**config.mk**
```make
export PLATFORM = asap7
export DESIGN_NAME = ddr_tx_burst_arbiter
export DESIGN_NICKNAME = d
export VERILOG_FILES = /design/src/rtl/ddr_tx_pkg.sv /design/src/rtl/rr_arbiter.sv /design/src/rtl/ddr_tx_burst_arbiter.sv
export SDC_FILE = /design/constraint.sdc
export NUM_CORES = 1
export LEC_CHECK = 0
export BUFFER_PORTS_ARGS = -buffer_cell BUFx4_ASAP7_75t_R
export CAP_MARGIN = 20
export CORE_MARGIN = 1
export CORE_UTILIZATION = 50
export CORNER = WC
export DETAILED_ROUTE_END_ITERATION = 8
export GPL_TIMING_DRIVEN = 0
export PLACE_DENSITY_LB_ADDON = 0.3
export SLEW_MARGIN = 30
export SYNTH_ARGS = -nofsm -noshare
export SYNTH_HDL_FRONTEND = slang
export SYNTH_HIERARCHICAL = 1
export SYNTH_MINIMUM_KEEP_SIZE = 0
export SYNTH_SLANG_ARGS = --single-unit
export TNS_END_PERCENT = 50
```
**constraint.sdc**
```tcl
# times in ps, capacitances in fF
create_clock -name i_clk -period 677 [get_ports i_clk]
set_input_delay 135.4 -clock i_clk [delete_from_list [all_inputs] [get_ports i_clk]]
set_output_delay 135.4 -clock i_clk [all_outputs]
set_load 2 [all_outputs]
```
**src/rtl/ddr_tx_pkg.sv**
```systemverilog
// Shared types for the DDR transmit burst scheduler and its helpers.
package ddr_tx_pkg;

   typedef enum logic [1:0] {
      IDLE  = 2'd0,
      BURST = 2'd1,
      GAP   = 2'd2
   } state_e;

   // Index width that stays legal for a single requester as well.
   function automatic int clog2_min1(input int n);
      return (n < 2) ? 1 : $clog2(n);
   endfunction

   localparam int NUM_REQ_DFLT = 4;
   localparam int GRANT_BITS   = clog2_min1(NUM_REQ_DFLT);

endpackage

```
**src/rtl/rr_arbiter.sv**
```systemverilog
// Combinational circular priority search: first set request at or after i_ptr.
module rr_arbiter #(
   parameter int N  = 4,
   parameter int GW = 2
) (
   input  logic [N-1:0]  i_req,
   input  logic [GW-1:0] i_ptr,
   output logic [GW-1:0] o_gnt,
   output logic          o_any
);

   logic [GW-1:0] w_idx;

   // Walk from the farthest slot back toward i_ptr so the nearest request wins.
   always_comb begin
      o_gnt = '0;
      w_idx = '0;
      for (int k = N - 1; k >= 0; k--) begin
         w_idx = GW'((int'(i_ptr) + k) % N);
         if (i_req[w_idx]) o_gnt = w_idx;
      end
   end

   assign o_any = |i_req;

endmodule

```
**src/rtl/ddr_tx_burst_arbiter.sv**
```systemverilog
// Round-robin burst scheduler feeding the din0/din1 registers of a DDR output bank.
module ddr_tx_burst_arbiter
   import ddr_tx_pkg::*;
#(
   parameter int               WIDTH      = 16,
   parameter int               NUM_REQ    = 4,
   parameter int               GAP_CYCLES = 2,
   parameter int               MAX_BURST  = 64,
   parameter logic [WIDTH-1:0] IDLE_WORD  = '0,
   localparam int              GW         = clog2_min1(NUM_REQ)
) (
   input  logic                     i_clk,
   input  logic                     i_rst_n,
   input  logic [NUM_REQ-1:0]       i_req_valid,
   output logic [NUM_REQ-1:0]       o_req_ready,
   input  logic [NUM_REQ*WIDTH-1:0] i_req_d0,
   input  logic [NUM_REQ*WIDTH-1:0] i_req_d1,
   input  logic [NUM_REQ-1:0]       i_req_last,
   output logic [WIDTH-1:0]         o_dout0,
   output logic [WIDTH-1:0]         o_dout1,
   output logic                     o_dout_en,
   output logic [GW-1:0]            o_grant_id,
   output logic                     o_busy,
   output logic                     o_err_trunc
);

   localparam int BW = $clog2(MAX_BURST + 1);

   state_e         r_state;
   logic [GW-1:0]  r_rr_ptr;
   logic [GW-1:0]  r_grant_id;
   logic [BW-1:0]  r_beat_cnt;
   logic [3:0]     r_gap_cnt;
   logic [WIDTH-1:0] r_dout0, r_dout1;
   logic           r_dout_en, r_err_trunc;

   logic [GW-1:0]  w_arb_gnt;
   logic           w_any, w_xfer, w_last, w_at_limit;
   logic [BW-1:0]  w_cnt_inc;

   rr_arbiter #(.N(NUM_REQ), .GW(GW)) u_rr (
      .i_req (i_req_valid),
      .i_ptr (r_rr_ptr),
      .o_gnt (w_arb_gnt),
      .o_any (w_any)
   );

   assign w_xfer     = (r_state == BURST) && i_req_valid[r_grant_id];
   assign w_last     = i_req_last[r_grant_id];
   assign w_cnt_inc  = r_beat_cnt + 1'b1;
   assign w_at_limit = (w_cnt_inc == BW'(MAX_BURST));

   // Ready is decoded from state so an async reset drops it without a clock edge.
   always_comb begin
      o_req_ready = '0;
      if (r_state == BURST) o_req_ready[r_grant_id] = 1'b1;
   end

   always_ff @(posedge i_clk or negedge i_rst_n) begin
      if (!i_rst_n) begin
         r_state     <= IDLE;
         r_rr_ptr    <= '0;
         r_grant_id  <= '0;
         r_beat_cnt  <= '0;
         r_gap_cnt   <= '0;
         r_dout0     <= IDLE_WORD;
         r_dout1     <= IDLE_WORD;
         r_dout_en   <= 1'b0;
         r_err_trunc <= 1'b0;
      end else begin
         r_dout0     <= IDLE_WORD;
         r_dout1     <= IDLE_WORD;
         r_dout_en   <= 1'b0;
         r_err_trunc <= 1'b0;
         case (r_state)
            IDLE: begin
               if (w_any) begin
                  r_grant_id <= w_arb_gnt;
                  r_beat_cnt <= '0;
                  r_state    <= BURST;
               end
            end
            BURST: begin
               if (w_xfer) begin
                  r_dout0    <= i_req_d0[r_grant_id*WIDTH +: WIDTH];
                  r_dout1    <= i_req_d1[r_grant_id*WIDTH +: WIDTH];
                  r_dout_en  <= 1'b1;
                  r_beat_cnt <= w_cnt_inc;
                  if (w_last || w_at_limit) begin
                     // A last beat landing exactly on the limit is a clean end.
                     r_err_trunc <= w_at_limit && !w_last;
                     r_rr_ptr    <= (r_grant_id == GW'(NUM_REQ - 1)) ? '0 : r_grant_id + 1'b1;
                     if (GAP_CYCLES == 0) begin
                        r_state <= IDLE;
                     end else begin
                        r_gap_cnt <= 4'(GAP_CYCLES);
                        r_state   <= GAP;
                     end
                  end
               end
            end
            GAP: begin
               r_gap_cnt <= r_gap_cnt - 1'b1;
               if (r_gap_cnt == 4'd1) r_state <= IDLE;
            end
            default: r_state <= IDLE;
         endcase
      end
   end

   assign o_dout0     = r_dout0;
   assign o_dout1     = r_dout1;
   assign o_dout_en   = r_dout_en;
   assign o_grant_id  = r_grant_id;
   assign o_busy      = (r_state != IDLE);
   assign o_err_trunc = r_err_trunc;

endmodule

```
==> results of run 1 <==
## sequential cells by signal, indices dropped and copies added, names as in the netlist
signal and flops:
o_dout_en 1, o_dout0 16, o_grant_id 2, o_dout1 16
r_rr_ptr 2, o_err_trunc 1, r_gap_cnt 4, r_state 2
r_beat_cnt 7
## routing by layer
layer | global-route usage (%) | vias up | part of all wire, %
M7 | 0 | - | 0
M3 | 23.49 | 346 | 49
M2 | 21.53 | 2346 | 30
M6 | 0 | 0 | 0
M5 | 5.850 | 0 | 8.9
M1 | - | 1859 | -
M4 | 3.174 | 113 | 12
## power by group through the flow
stage / Combinational [uW] / Clock [uW] / Sequential, uW
after floorplan: 257 / 0 / 98.1
after global routing: 346 / 38.1 / 99.4
after global placement: 326 / 0 / 99.4
after detailed placement: 330 / 0 / 99.9
final: 330 / 35.9 / 98.0
after CTS: 331 / 36.2 / 98.0
## layout make-up
cell class	instances	area (sq um)	area share [%]
Multi-Input combinational cell	279	26.39	34.48
Sequential cell	51	19.33	25.26
Timing Repair Buffer	178	18.17	23.73
Buffer	61	4.797	6.267
Inverter	59	2.683	3.505
Tie cell	51	2.231	2.914
Tap cell	74	2.158	2.819
Clock buffer	8	0.7873	1.029
## stage by stage
stage	hold slack, ps	instances	util, %	worst slack (ps)
after floorplan	82.91	501	-	220.2
final	66.97	761	74.68	52.13
after detailed placement	89.84	753	73.91	158.6
after global placement	86.42	753	73.91	160.9
after global routing	63.33	761	74.68	29.46
after CTS	70.79	761	74.68	46.99
## cells by family (layout without fill, tap and decap cells)
kind of cell    after synthesis  count (layout)  synth area share [%]
xor+xnor                      2               2                0.6024
buf+inv                     120             306                 14.05
simple gates                143             143                 23.80
other cells                   1              51               0.08215
compound gates              134             134                 25.16
flops                        51              51                 36.31
## path summary, 6_finish.rpt
path | slack, ps | from | cells past startpoint | to
worst max-delay path | 52 | o_grant_id[1] | 6 | o_req_ready[3]
worst min-delay path | 67 | i_rst_n | 1 | o_dout0[9]
worst max register to register | 186 | o_grant_id[0] | 8 | r_beat_cnt[3]
worst min register to register | 89 | r_beat_cnt[5] | 1 | r_beat_cnt[5]
max in group asynchronous | 549 | i_rst_n | 1 | o_dout1[6]
min in group i_clk | 89 | r_beat_cnt[5] | 1 | r_beat_cnt[5]
## layout by cell type (no fill, tap or decap), types with 8 or more instances in the layout
| master | netlist | final |
|---|---|---|
| AND2x2_ASAP7_75t_R | 68 | 68 |
| AO21x1_ASAP7_75t_R | 76 | 76 |
| BUFx2_ASAP7_75t_R | 55 | 61 |
| BUFx4_ASAP7_75t_R | 0 | 178 |
| DFFASRHQNx1_ASAP7_75t_R | 51 | 51 |
| INVx1_ASAP7_75t_R | 56 | 56 |
| NAND2x1_ASAP7_75t_R | 10 | 10 |
| OA211x2_ASAP7_75t_R | 39 | 39 |
| OA21x2_ASAP7_75t_R | 8 | 8 |
| OR2x2_ASAP7_75t_R | 36 | 36 |
| OR3x1_ASAP7_75t_R | 8 | 8 |
| TIEHIx1_ASAP7_75t_R | 1 | 51 |
==> metrics.txt, run 1 <==
CP delay by family, top=buffers and inverters; GP Congestion=about 0.58; total CTS buffers=5; slowest cell on the critical path=DFFASRHQNx1_ASAP7_75t_R; number of global-route vias before repair=between 4k and 5k; leakage=between 0.9 and 1 uW; proportion of total power due to net switching=between 30% and 40%; Hold-fix buffers, CTS=0; number of library cell types mapped by synthesis=31; area of the core=102.5 sq um; Die Outline Area=approximately 150 sq um; part of the total power dissipated in sequential elements=roughly a fifth; synth top area cells=DFFASRHQNx1_ASAP7_75t_R, AO21x1_ASAP7_75t_R, AND2x2_ASAP7_75t_R, OA211x2_ASAP7_75t_R, BUFx2_ASAP7_75t_R; Setup Viol. Count Final=0; number of max-slew violations in the final report=0; top cells by instance count after synthesis=AO21x1_ASAP7_75t_R, AND2x2_ASAP7_75t_R, INVx1_ASAP7_75t_R; share of the synthesized area in the top cell type=between 30% and 40%; post-route antenna net violation count=0; portion of total power attributed to the clock network=7.7%; power per standard cell area=6064 nW/um^2; outcome=complete, no violations; drt first-iter violations=99; Mapped Avg Cell Area=between 0.1 and 0.15 sq um; drc violations=0; flip-flop and latch count after synthesis=slightly above 50; CP Capture Type=output pin; final std cell area, no fill=between 70 and 80 sq um; cell with the most instances after synthesis=AO21x1_ASAP7_75t_R; routed length on M4=approximately 160 um; crit path kind=register to output pin; fraction of final layout cells with drive strength greater than 1=59.68%; antenna fix cells=0; effective utilization at floorplan=approximately half; WP data required=542 ps; CP Data Arrival Time=a little under 500 ps; HPWL after detailed placement=around 1100 um; net total in the final layout=slightly above 800; clock insertion delay at the later pin of the skew report=between 80 and 90 ps; Netlist Area Pre-Place=53.25 sq um; share of the yosys chip area belonging to registers=about 36%; cts repair resizes=0; height of the chip=12.32 um; total clock sinks=51; Filler Cell Count=~570; post-route fraction of the period consumed by the critical path=between 90% and 100%; placed standard-cell area=between 70 and 80 sq um; num ports=179; gr usage total=11.04%; number of standard-cell rows in the floorplan=37; Critical Path Fanout Max=10; critical path, cell by cell=BUFx6f, BUFx2, BUFx2, OR3x1, INVx1, BUFx4; count of buffer and inverter cells on the critical path=5; Highest Clock Rate=roughly 1600 MHz; Post-Syn Instances=around 450; TritonCTS clock tree=built; leading register cell type out of synthesis=DFFASRHQNx1_ASAP7_75t_R; post-route M2 wirelength=between 400 and 500 um; type of the tightest min-delay check=primary input to asynchronous set/reset pin; RSZ-0062 raised after global routing=no; DRT Pass-1 Iters=4; Detail Route M3 WL=~660 um; die extent in x=around 12 um; startpoint type of the worst setup path=register; H-tree levels=2; WL final=1344 um; number of violations of the max-capacitance limit=0; vias per cell=6.129; area delta synth->final=43.76%; Hold Vio Cnt, Final=0; largest stage delay on the critical path=approximately 140 ps; cell type contributing the most total cell area after synthesis=DFFASRHQNx1_ASAP7_75t_R; number of warnings issued by yosys=33; number of buffers inserted by post-CTS setup repair=0; slew of the pin with the lowest slew margin=approximately 190 ps; Reg clk slew, reported paths=approximately 68 ps; Worst Skew=roughly 9.1 ps; Worst slew margin=40.51%; global-route wire length before repair=around 2100 um; Crit path top cell by count=BUFx2_ASAP7_75t_R; maximum count of clock buffers along a single path=2; number of vias in the routed layout=4664; Logic pwr share=between 70% and 80%; maximum vdd ir drop=around 2.8 mV; internal power consumption=292.4 uW; share of flip-flops with an asynchronous set or reset after synthesis=between 90% and 100%; number of input and output port buffers inserted=about 180; cell at the root of the clock tree=BUFx2_ASAP7_75t_R; Final TNS setup=0 ps; pin count of the biggest net entering global routing=52; switching power=170.9 uW; average wire per cell in the routed design=around 1.8 um; final total power=464.2 uW; overflow left after global routing=0; clock period minus final worst setup slack=624.9 ps
Note: power is estimated with default switching activity, not from simulation.
==> run 2: changes to the inputs <==
- ABC_AREA: not set -> 1
==> metrics.txt, run 2 <==
outcome=complete, no violations; effective utilization at floorplan=about half; final total power=between 400 and 500 uW; share of flip-flops with an asynchronous set or reset after synthesis=100.0%; number of input and output port buffers inserted=about 180; vias per cell=around 6.4; Final TNS setup=0 ps; power per standard cell area=6295 nW/um^2; WP data required=542 ps; post-route antenna net violation count=0; maximum vdd ir drop=~2.6 mV; maximum count of clock buffers along a single path=2; pin count of the biggest net entering global routing=between 50 and 60; post-route fraction of the period consumed by the critical path=88.79%; top library cells by usage in the layout, fill and taps aside=BUFx4_ASAP7_75t_R, AO22x1_ASAP7_75t_R, INVx1_ASAP7_75t_R; Reg clk slew, reported paths=around 71 ps; clock insertion delay at the later pin of the skew report=a little under 90 ps; gr usage total=between 10% and 20%; H-tree levels=2; Hold-fix buffers, CTS=0; WL final=1387 um; leading cell type in the layout, fill and taps excluded=BUFx4_ASAP7_75t_R; leading register cell type out of synthesis=DFFASRHQNx1_ASAP7_75t_R; number of library cell types mapped by synthesis=31; type of the tightest min-delay check=primary input to asynchronous set/reset pin; top cells by instance count after synthesis=AO22x1_ASAP7_75t_R, INVx1_ASAP7_75t_R, DFFASRHQNx1_ASAP7_75t_R; HPWL after detailed placement=~1100 um; cell at the root of the clock tree=BUFx2_ASAP7_75t_R; Hold Vio Cnt, Final=0; synth top area cells=DFFASRHQNx1_ASAP7_75t_R, AO22x1_ASAP7_75t_R, OA21x2_ASAP7_75t_R, INVx1_ASAP7_75t_R, NAND2x1_ASAP7_75t_R; total clock sinks=51; num ports=approximately 180; number of buffers inserted by post-CTS setup repair=0; number of global-route vias before repair=roughly 4.4k; area of the core=101.4 sq um; Critical Path Fanout Max=10; leakage=~0.88 uW; die extent in x=approximately 12 um; Netlist Area Pre-Place=between 50 and 60 sq um; Highest Clock Rate=roughly 1700 MHz; final cell utilization of the core=between 70% and 80%; number of max-slew violations in the final report=0; Worst Skew=between 9 and 10 ps; Detail Route M3 WL=roughly 650 um; placed standard-cell area=74.56 sq um; flip-flop and latch count after synthesis=51; Die Outline Area=roughly 150 sq um; cell with the most instances after synthesis=AO22x1_ASAP7_75t_R; reg2reg path depth=7; GP Congestion=~0.57; number of warnings issued by yosys=33; post-route M2 wirelength=roughly 460 um; number of violations of the max-capacitance limit=0; Post-Syn Instances=around 390; TritonCTS clock tree=built; Mapped Avg Cell Area=between 0.1 and 0.15 sq um; net total in the final layout=roughly 760; final std cell area, no fill=~75 sq um; number of standard-cell rows in the floorplan=37; CP Data Arrival Time=about 470 ps; height of the chip=roughly 12 um; DRT Pass-1 Iters=2; Setup Viol. Count Final=0; reg-to-reg slack, setup=approximately 260 ps; average wire per cell in the routed design=~2.0 um; global-route wire length before repair=2184 um; share of the yosys chip area belonging to registers=a little under two fifths; overflow left after global routing=0; slew of the pin with the lowest slew margin=194.7 ps; Fin Hold WS=between 60 and 70 ps; routed length on M4=about 170 um; crit path kind=register to output pin; fraction of final layout cells with drive strength greater than 1=between 40% and 50%; antenna fix cells=0; total CTS buffers=5; startpoint type of the worst setup path=register; area delta synth->final=44.65%; Worst slew margin=39.15%; cell type contributing the most total cell area after synthesis=DFFASRHQNx1_ASAP7_75t_R; share of the synthesized area in the top cell type=between 30% and 40%; number of vias in the routed layout=4424; drc violations=0; clock period minus final worst setup slack=about 600 ps; drt first-iter violations=39; RSZ-0062 raised after global routing=no; CP Capture Type=output pin; cts repair resizes=0
==> run 2: cell types whose count changed after synthesis, moves of 6 or more <==
cell,previous run,this run
AND2x2_ASAP7_75t_R,68,16
BUFx2_ASAP7_75t_R,55,13
NOR2x1_ASAP7_75t_R,6,30
AOI21x1_ASAP7_75t_R,1,18
OR3x1_ASAP7_75t_R,8,2
OR2x2_ASAP7_75t_R,36,0
OA21x2_ASAP7_75t_R,8,43
AO22x1_ASAP7_75t_R,0,64
NAND2x1_ASAP7_75t_R,10,30
AO21x1_ASAP7_75t_R,76,2
INVx1_ASAP7_75t_R,56,63
OAI21x1_ASAP7_75t_R,3,21
OA211x2_ASAP7_75t_R,39,0
==> run 2: report_power, final <==
group / switching [uW] / total, uW / leakage [uW] / internal, uW
Clock: 23.3 / 34.7 / 0.0112 / 11.4
Sequential: 13.2 / 105 / 0.102 / 91.5
Combinational: 175 / 334 / 0.768 / 159
==> run 2: final timing paths <==
| path | endpoint | start |
|---|---|---|
| min in group i_clk | r_beat_cnt[5] | r_beat_cnt[5] |
| worst min register to register | r_beat_cnt[5] | r_beat_cnt[5] |
| worst min-delay path | r_beat_cnt[3] | i_rst_n |
| worst max register to register | o_dout1[2] | r_state[1] |
| max in group asynchronous | r_gap_cnt[0] | i_rst_n |
| worst max-delay path | o_req_ready[3] | o_grant_id[0] |
==> run 2: cell families after synthesis <==
family / count (synthesis) / synth area share [%]
AO/OA/AOI/OAI: 149 / 33.92
other: 1 / 0.08403
XOR/XNOR: 4 / 1.289
flip-flops: 51 / 37.14
AND/OR/NAND/NOR: 93 / 17.03
buffers and inverters: 88 / 10.53
==> run 2: cell type report <==
cell class / count / area, sq um
fillers: 546 / 26.13
multi-input cells: 246 / 27.19
plain buffers: 22 / 2.347
flip-flops and latches: 51 / 19.33
well taps: 74 / 2.158
repair buffers: 178 / 18.17
clock buffers: 6 / 0.5395
tie cells: 51 / 2.231
inverters: 66 / 3.135
clock inverters: 2 / 0.1895
==> run 2: metal layers <==
layer / GRT usage, % / up-vias / share of wire [%]
M1: - / 1709 / -
M2: 23.85 / 2303 / 33
M3: 22.80 / 306 / 47
M4: 4.624 / 106 / 12
M5: 5.611 / 0 / 8.1
M6: 0 / 0 / 0
M7: 0 / - / 0
==> run 2: metrics by stage <==
stage / instances / setup slack, ps
floorplan: 436 / 246.3
global placement: 688 / 187.2
finish: 696 / 75.90
global route: 696 / 54.91
detailed placement: 688 / 186.9
CTS: 696 / 73.14
==> run 2: worst max-delay path, stage by stage, from the launching register on <==
cell and delay, ps:
DFFASRHQNx1_ASAP7_75t_R 118, BUFx12f_ASAP7_75t_R 43, BUFx6f_ASAP7_75t_R 36, NOR2x1_ASAP7_75t_R 41, BUFx2_ASAP7_75t_R 63, AND2x2_ASAP7_75t_R 37
BUFx4_ASAP7_75t_R 36
==> run 3: changes to the inputs <==
- CAP_MARGIN: 20 -> not set
- CORE_UTILIZATION: 50 -> 45
- clock period: 677 -> 650 ps (I/O delays scaled with it)
==> metrics.txt, run 3 (synthesis gave the netlist of run 2 again) <==
outcome=complete, no violations; number of input and output port buffers inserted=between 150 and 200; clock insertion delay at the later pin of the skew report=approximately 85 ps; number of violations of the max-capacitance limit=0; top library cells by usage in the layout, fill and taps aside=BUFx4_ASAP7_75t_R, AO22x1_ASAP7_75t_R, INVx1_ASAP7_75t_R; Worst slew margin=around 39%; Hold Vio Cnt, Final=0; GP Congestion=just under 0.6; cell at the root of the clock tree=BUFx4_ASAP7_75t_R; overflow left after global routing=0; net total in the final layout=between 700 and 800; clock period minus final worst setup slack=between 500 and 600 ps; crit path kind=register to output pin; global-route wire length before repair=around 2200 um; num ports=179; TritonCTS clock tree=built; total CTS buffers=5; pin count of the biggest net entering global routing=52; Critical Path Fanout Max=10; CP Capture Type=output pin; number of buffers inserted by post-CTS setup repair=0; area of the multi-input gates=27.19 sq um; RSZ-0062 raised after global routing=no; WP data required=between 500 and 600 ps; Highest Clock Rate=1703 MHz; number of vias in the routed layout=about 4.4k; reg-to-reg critical path endpoint=o_grant_id[0]; Filler Cell Count=600; drc violations=0; reg2reg path depth=9; height of the chip=between 10 and 15 um; die extent in x=roughly 13 um; number of global-route vias before repair=around 4.5k; WL final=roughly 1400 um; H-tree levels=2; HPWL after detailed placement=approximately 1200 um; M2 track utilization from global routing=between 20% and 30%; leakage=about 0.88 uW; maximum count of clock buffers along a single path=2; power per standard cell area=6555 nW/um^2; Final TNS setup=0 ps; post-route fraction of the period consumed by the critical path=90.36%; combined flip-flop and latch cell area=between 15 and 20 sq um; vias per cell=6.275; M4 capacity usage during global routing=4.834%; fraction of final layout cells with drive strength greater than 1=44.61%; number of standard-cell rows in the floorplan=39; antenna fix cells=0; drt first-iter violations=74; type of the tightest min-delay check=primary input to asynchronous set/reset pin; CP Data Arrival Time=457 ps; reg-to-reg slack, setup=roughly 240 ps; DRT Pass-1 Iters=2; Setup Viol. Count Final=0; final total power=roughly 490 uW; total clock sinks=51; Reg clk slew, reported paths=roughly 43 ps; reg-to-reg critical path startpoint=r_rr_ptr[0]; area of the core=between 100 and 150 sq um; number of max-slew violations in the final report=0; cts repair resizes=0; slew of the pin with the lowest slew margin=around 200 ps; gr usage total=a little over a tenth; leading cell type in the layout, fill and taps excluded=BUFx4_ASAP7_75t_R; M3 Use GR=a little over a fifth; Die Outline Area=162.7 sq um; area delta synth->final=44.73%; Hold-fix buffers, CTS=0; startpoint type of the worst setup path=register; effective utilization at floorplan=46.23%; maximum vdd ir drop=about 2.8 mV; average wire per cell in the routed design=roughly 2.0 um; post-route antenna net violation count=0; global route hottest layer=M3; Worst Skew=between 5 and 6 ps
[run 3: changes by cell type in the layout (fill, tap and decap cells not counted)]
cell | before | now
BUFx4_ASAP7_75t_R | 178 | 183
INVx6_ASAP7_75t_R | 1 | 0
BUFx8_ASAP7_75t_R | 1 | 0
BUFx2_ASAP7_75t_R | 18 | 14
[run 3: how the worst max path moves through the flow]
stage,startpoint,to,slack (ps),cells after the start
finish,o_grant_id[0],o_req_ready[0],63,6
global route,o_grant_id[0],o_req_ready[3],46,6
CTS,o_grant_id[0],o_req_ready[3],61,6
detailed placement,o_grant_id[0],o_req_ready[3],161,6
global placement,o_grant_id[0],o_req_ready[0],164,6
floorplan,o_grant_id[0],o_req_ready[0],225,5
[run 3: cell type report]
type / instances / share of cell area (%)
tap: 78 / 3.019
multi-input combinational: 246 / 36.09
inverter: 66 / 4.161
buffer: 22 / 3.116
clock buffer: 6 / 0.7741
timing repair buffer: 178 / 24.11
clock inverter: 1 / 0.09677
tie: 51 / 2.961
sequential: 51 / 25.66
[run 3: layer usage]
| metal | vias up | wire [um] | part of all wire, % |
|---|---|---|---|
| M1 | 1710 | - | - |
| M2 | 2258 | 435 | 32 |
| M3 | 310 | 664 | 48 |
| M4 | 108 | 160 | 12 |
| M5 | 0 | 117 | 8.5 |
| M6 | 0 | 0 | 0 |
| M7 | - | 0 | 0 |
[run 3: worst max-delay path, cell delays in order, from the launching register on]
cell,delay [ps]
DFFASRHQNx1_ASAP7_75t_R,110
BUFx12f_ASAP7_75t_R,43
BUFx6f_ASAP7_75t_R,36
AND2x2_ASAP7_75t_R,45
BUFx2_ASAP7_75t_R,53
AND2x2_ASAP7_75t_R,42
BUFx4_ASAP7_75t_R,41
[run 3: stage by stage]
stage                     hold slack [ps]  area, sq um  std cells  worst slack (ps)  util, %
after detailed placement            86.57        74.68        692             161.2    66.33
after global placement              84.85        74.68        692             164.4    66.33
after CTS                           75.86        75.33        699             61.02    66.91
after floorplan                     82.70        54.24        436             224.7        -
after global routing                70.90        75.33        699             45.70    66.91
final                               68.24        75.33        699             62.68    66.91
[run 3: where the power goes]
group	internal (uW)	total [uW]	switching, uW
logic	166	350	183
registers	95.4	109	13.6
clock network	12.6	34.9	22.3
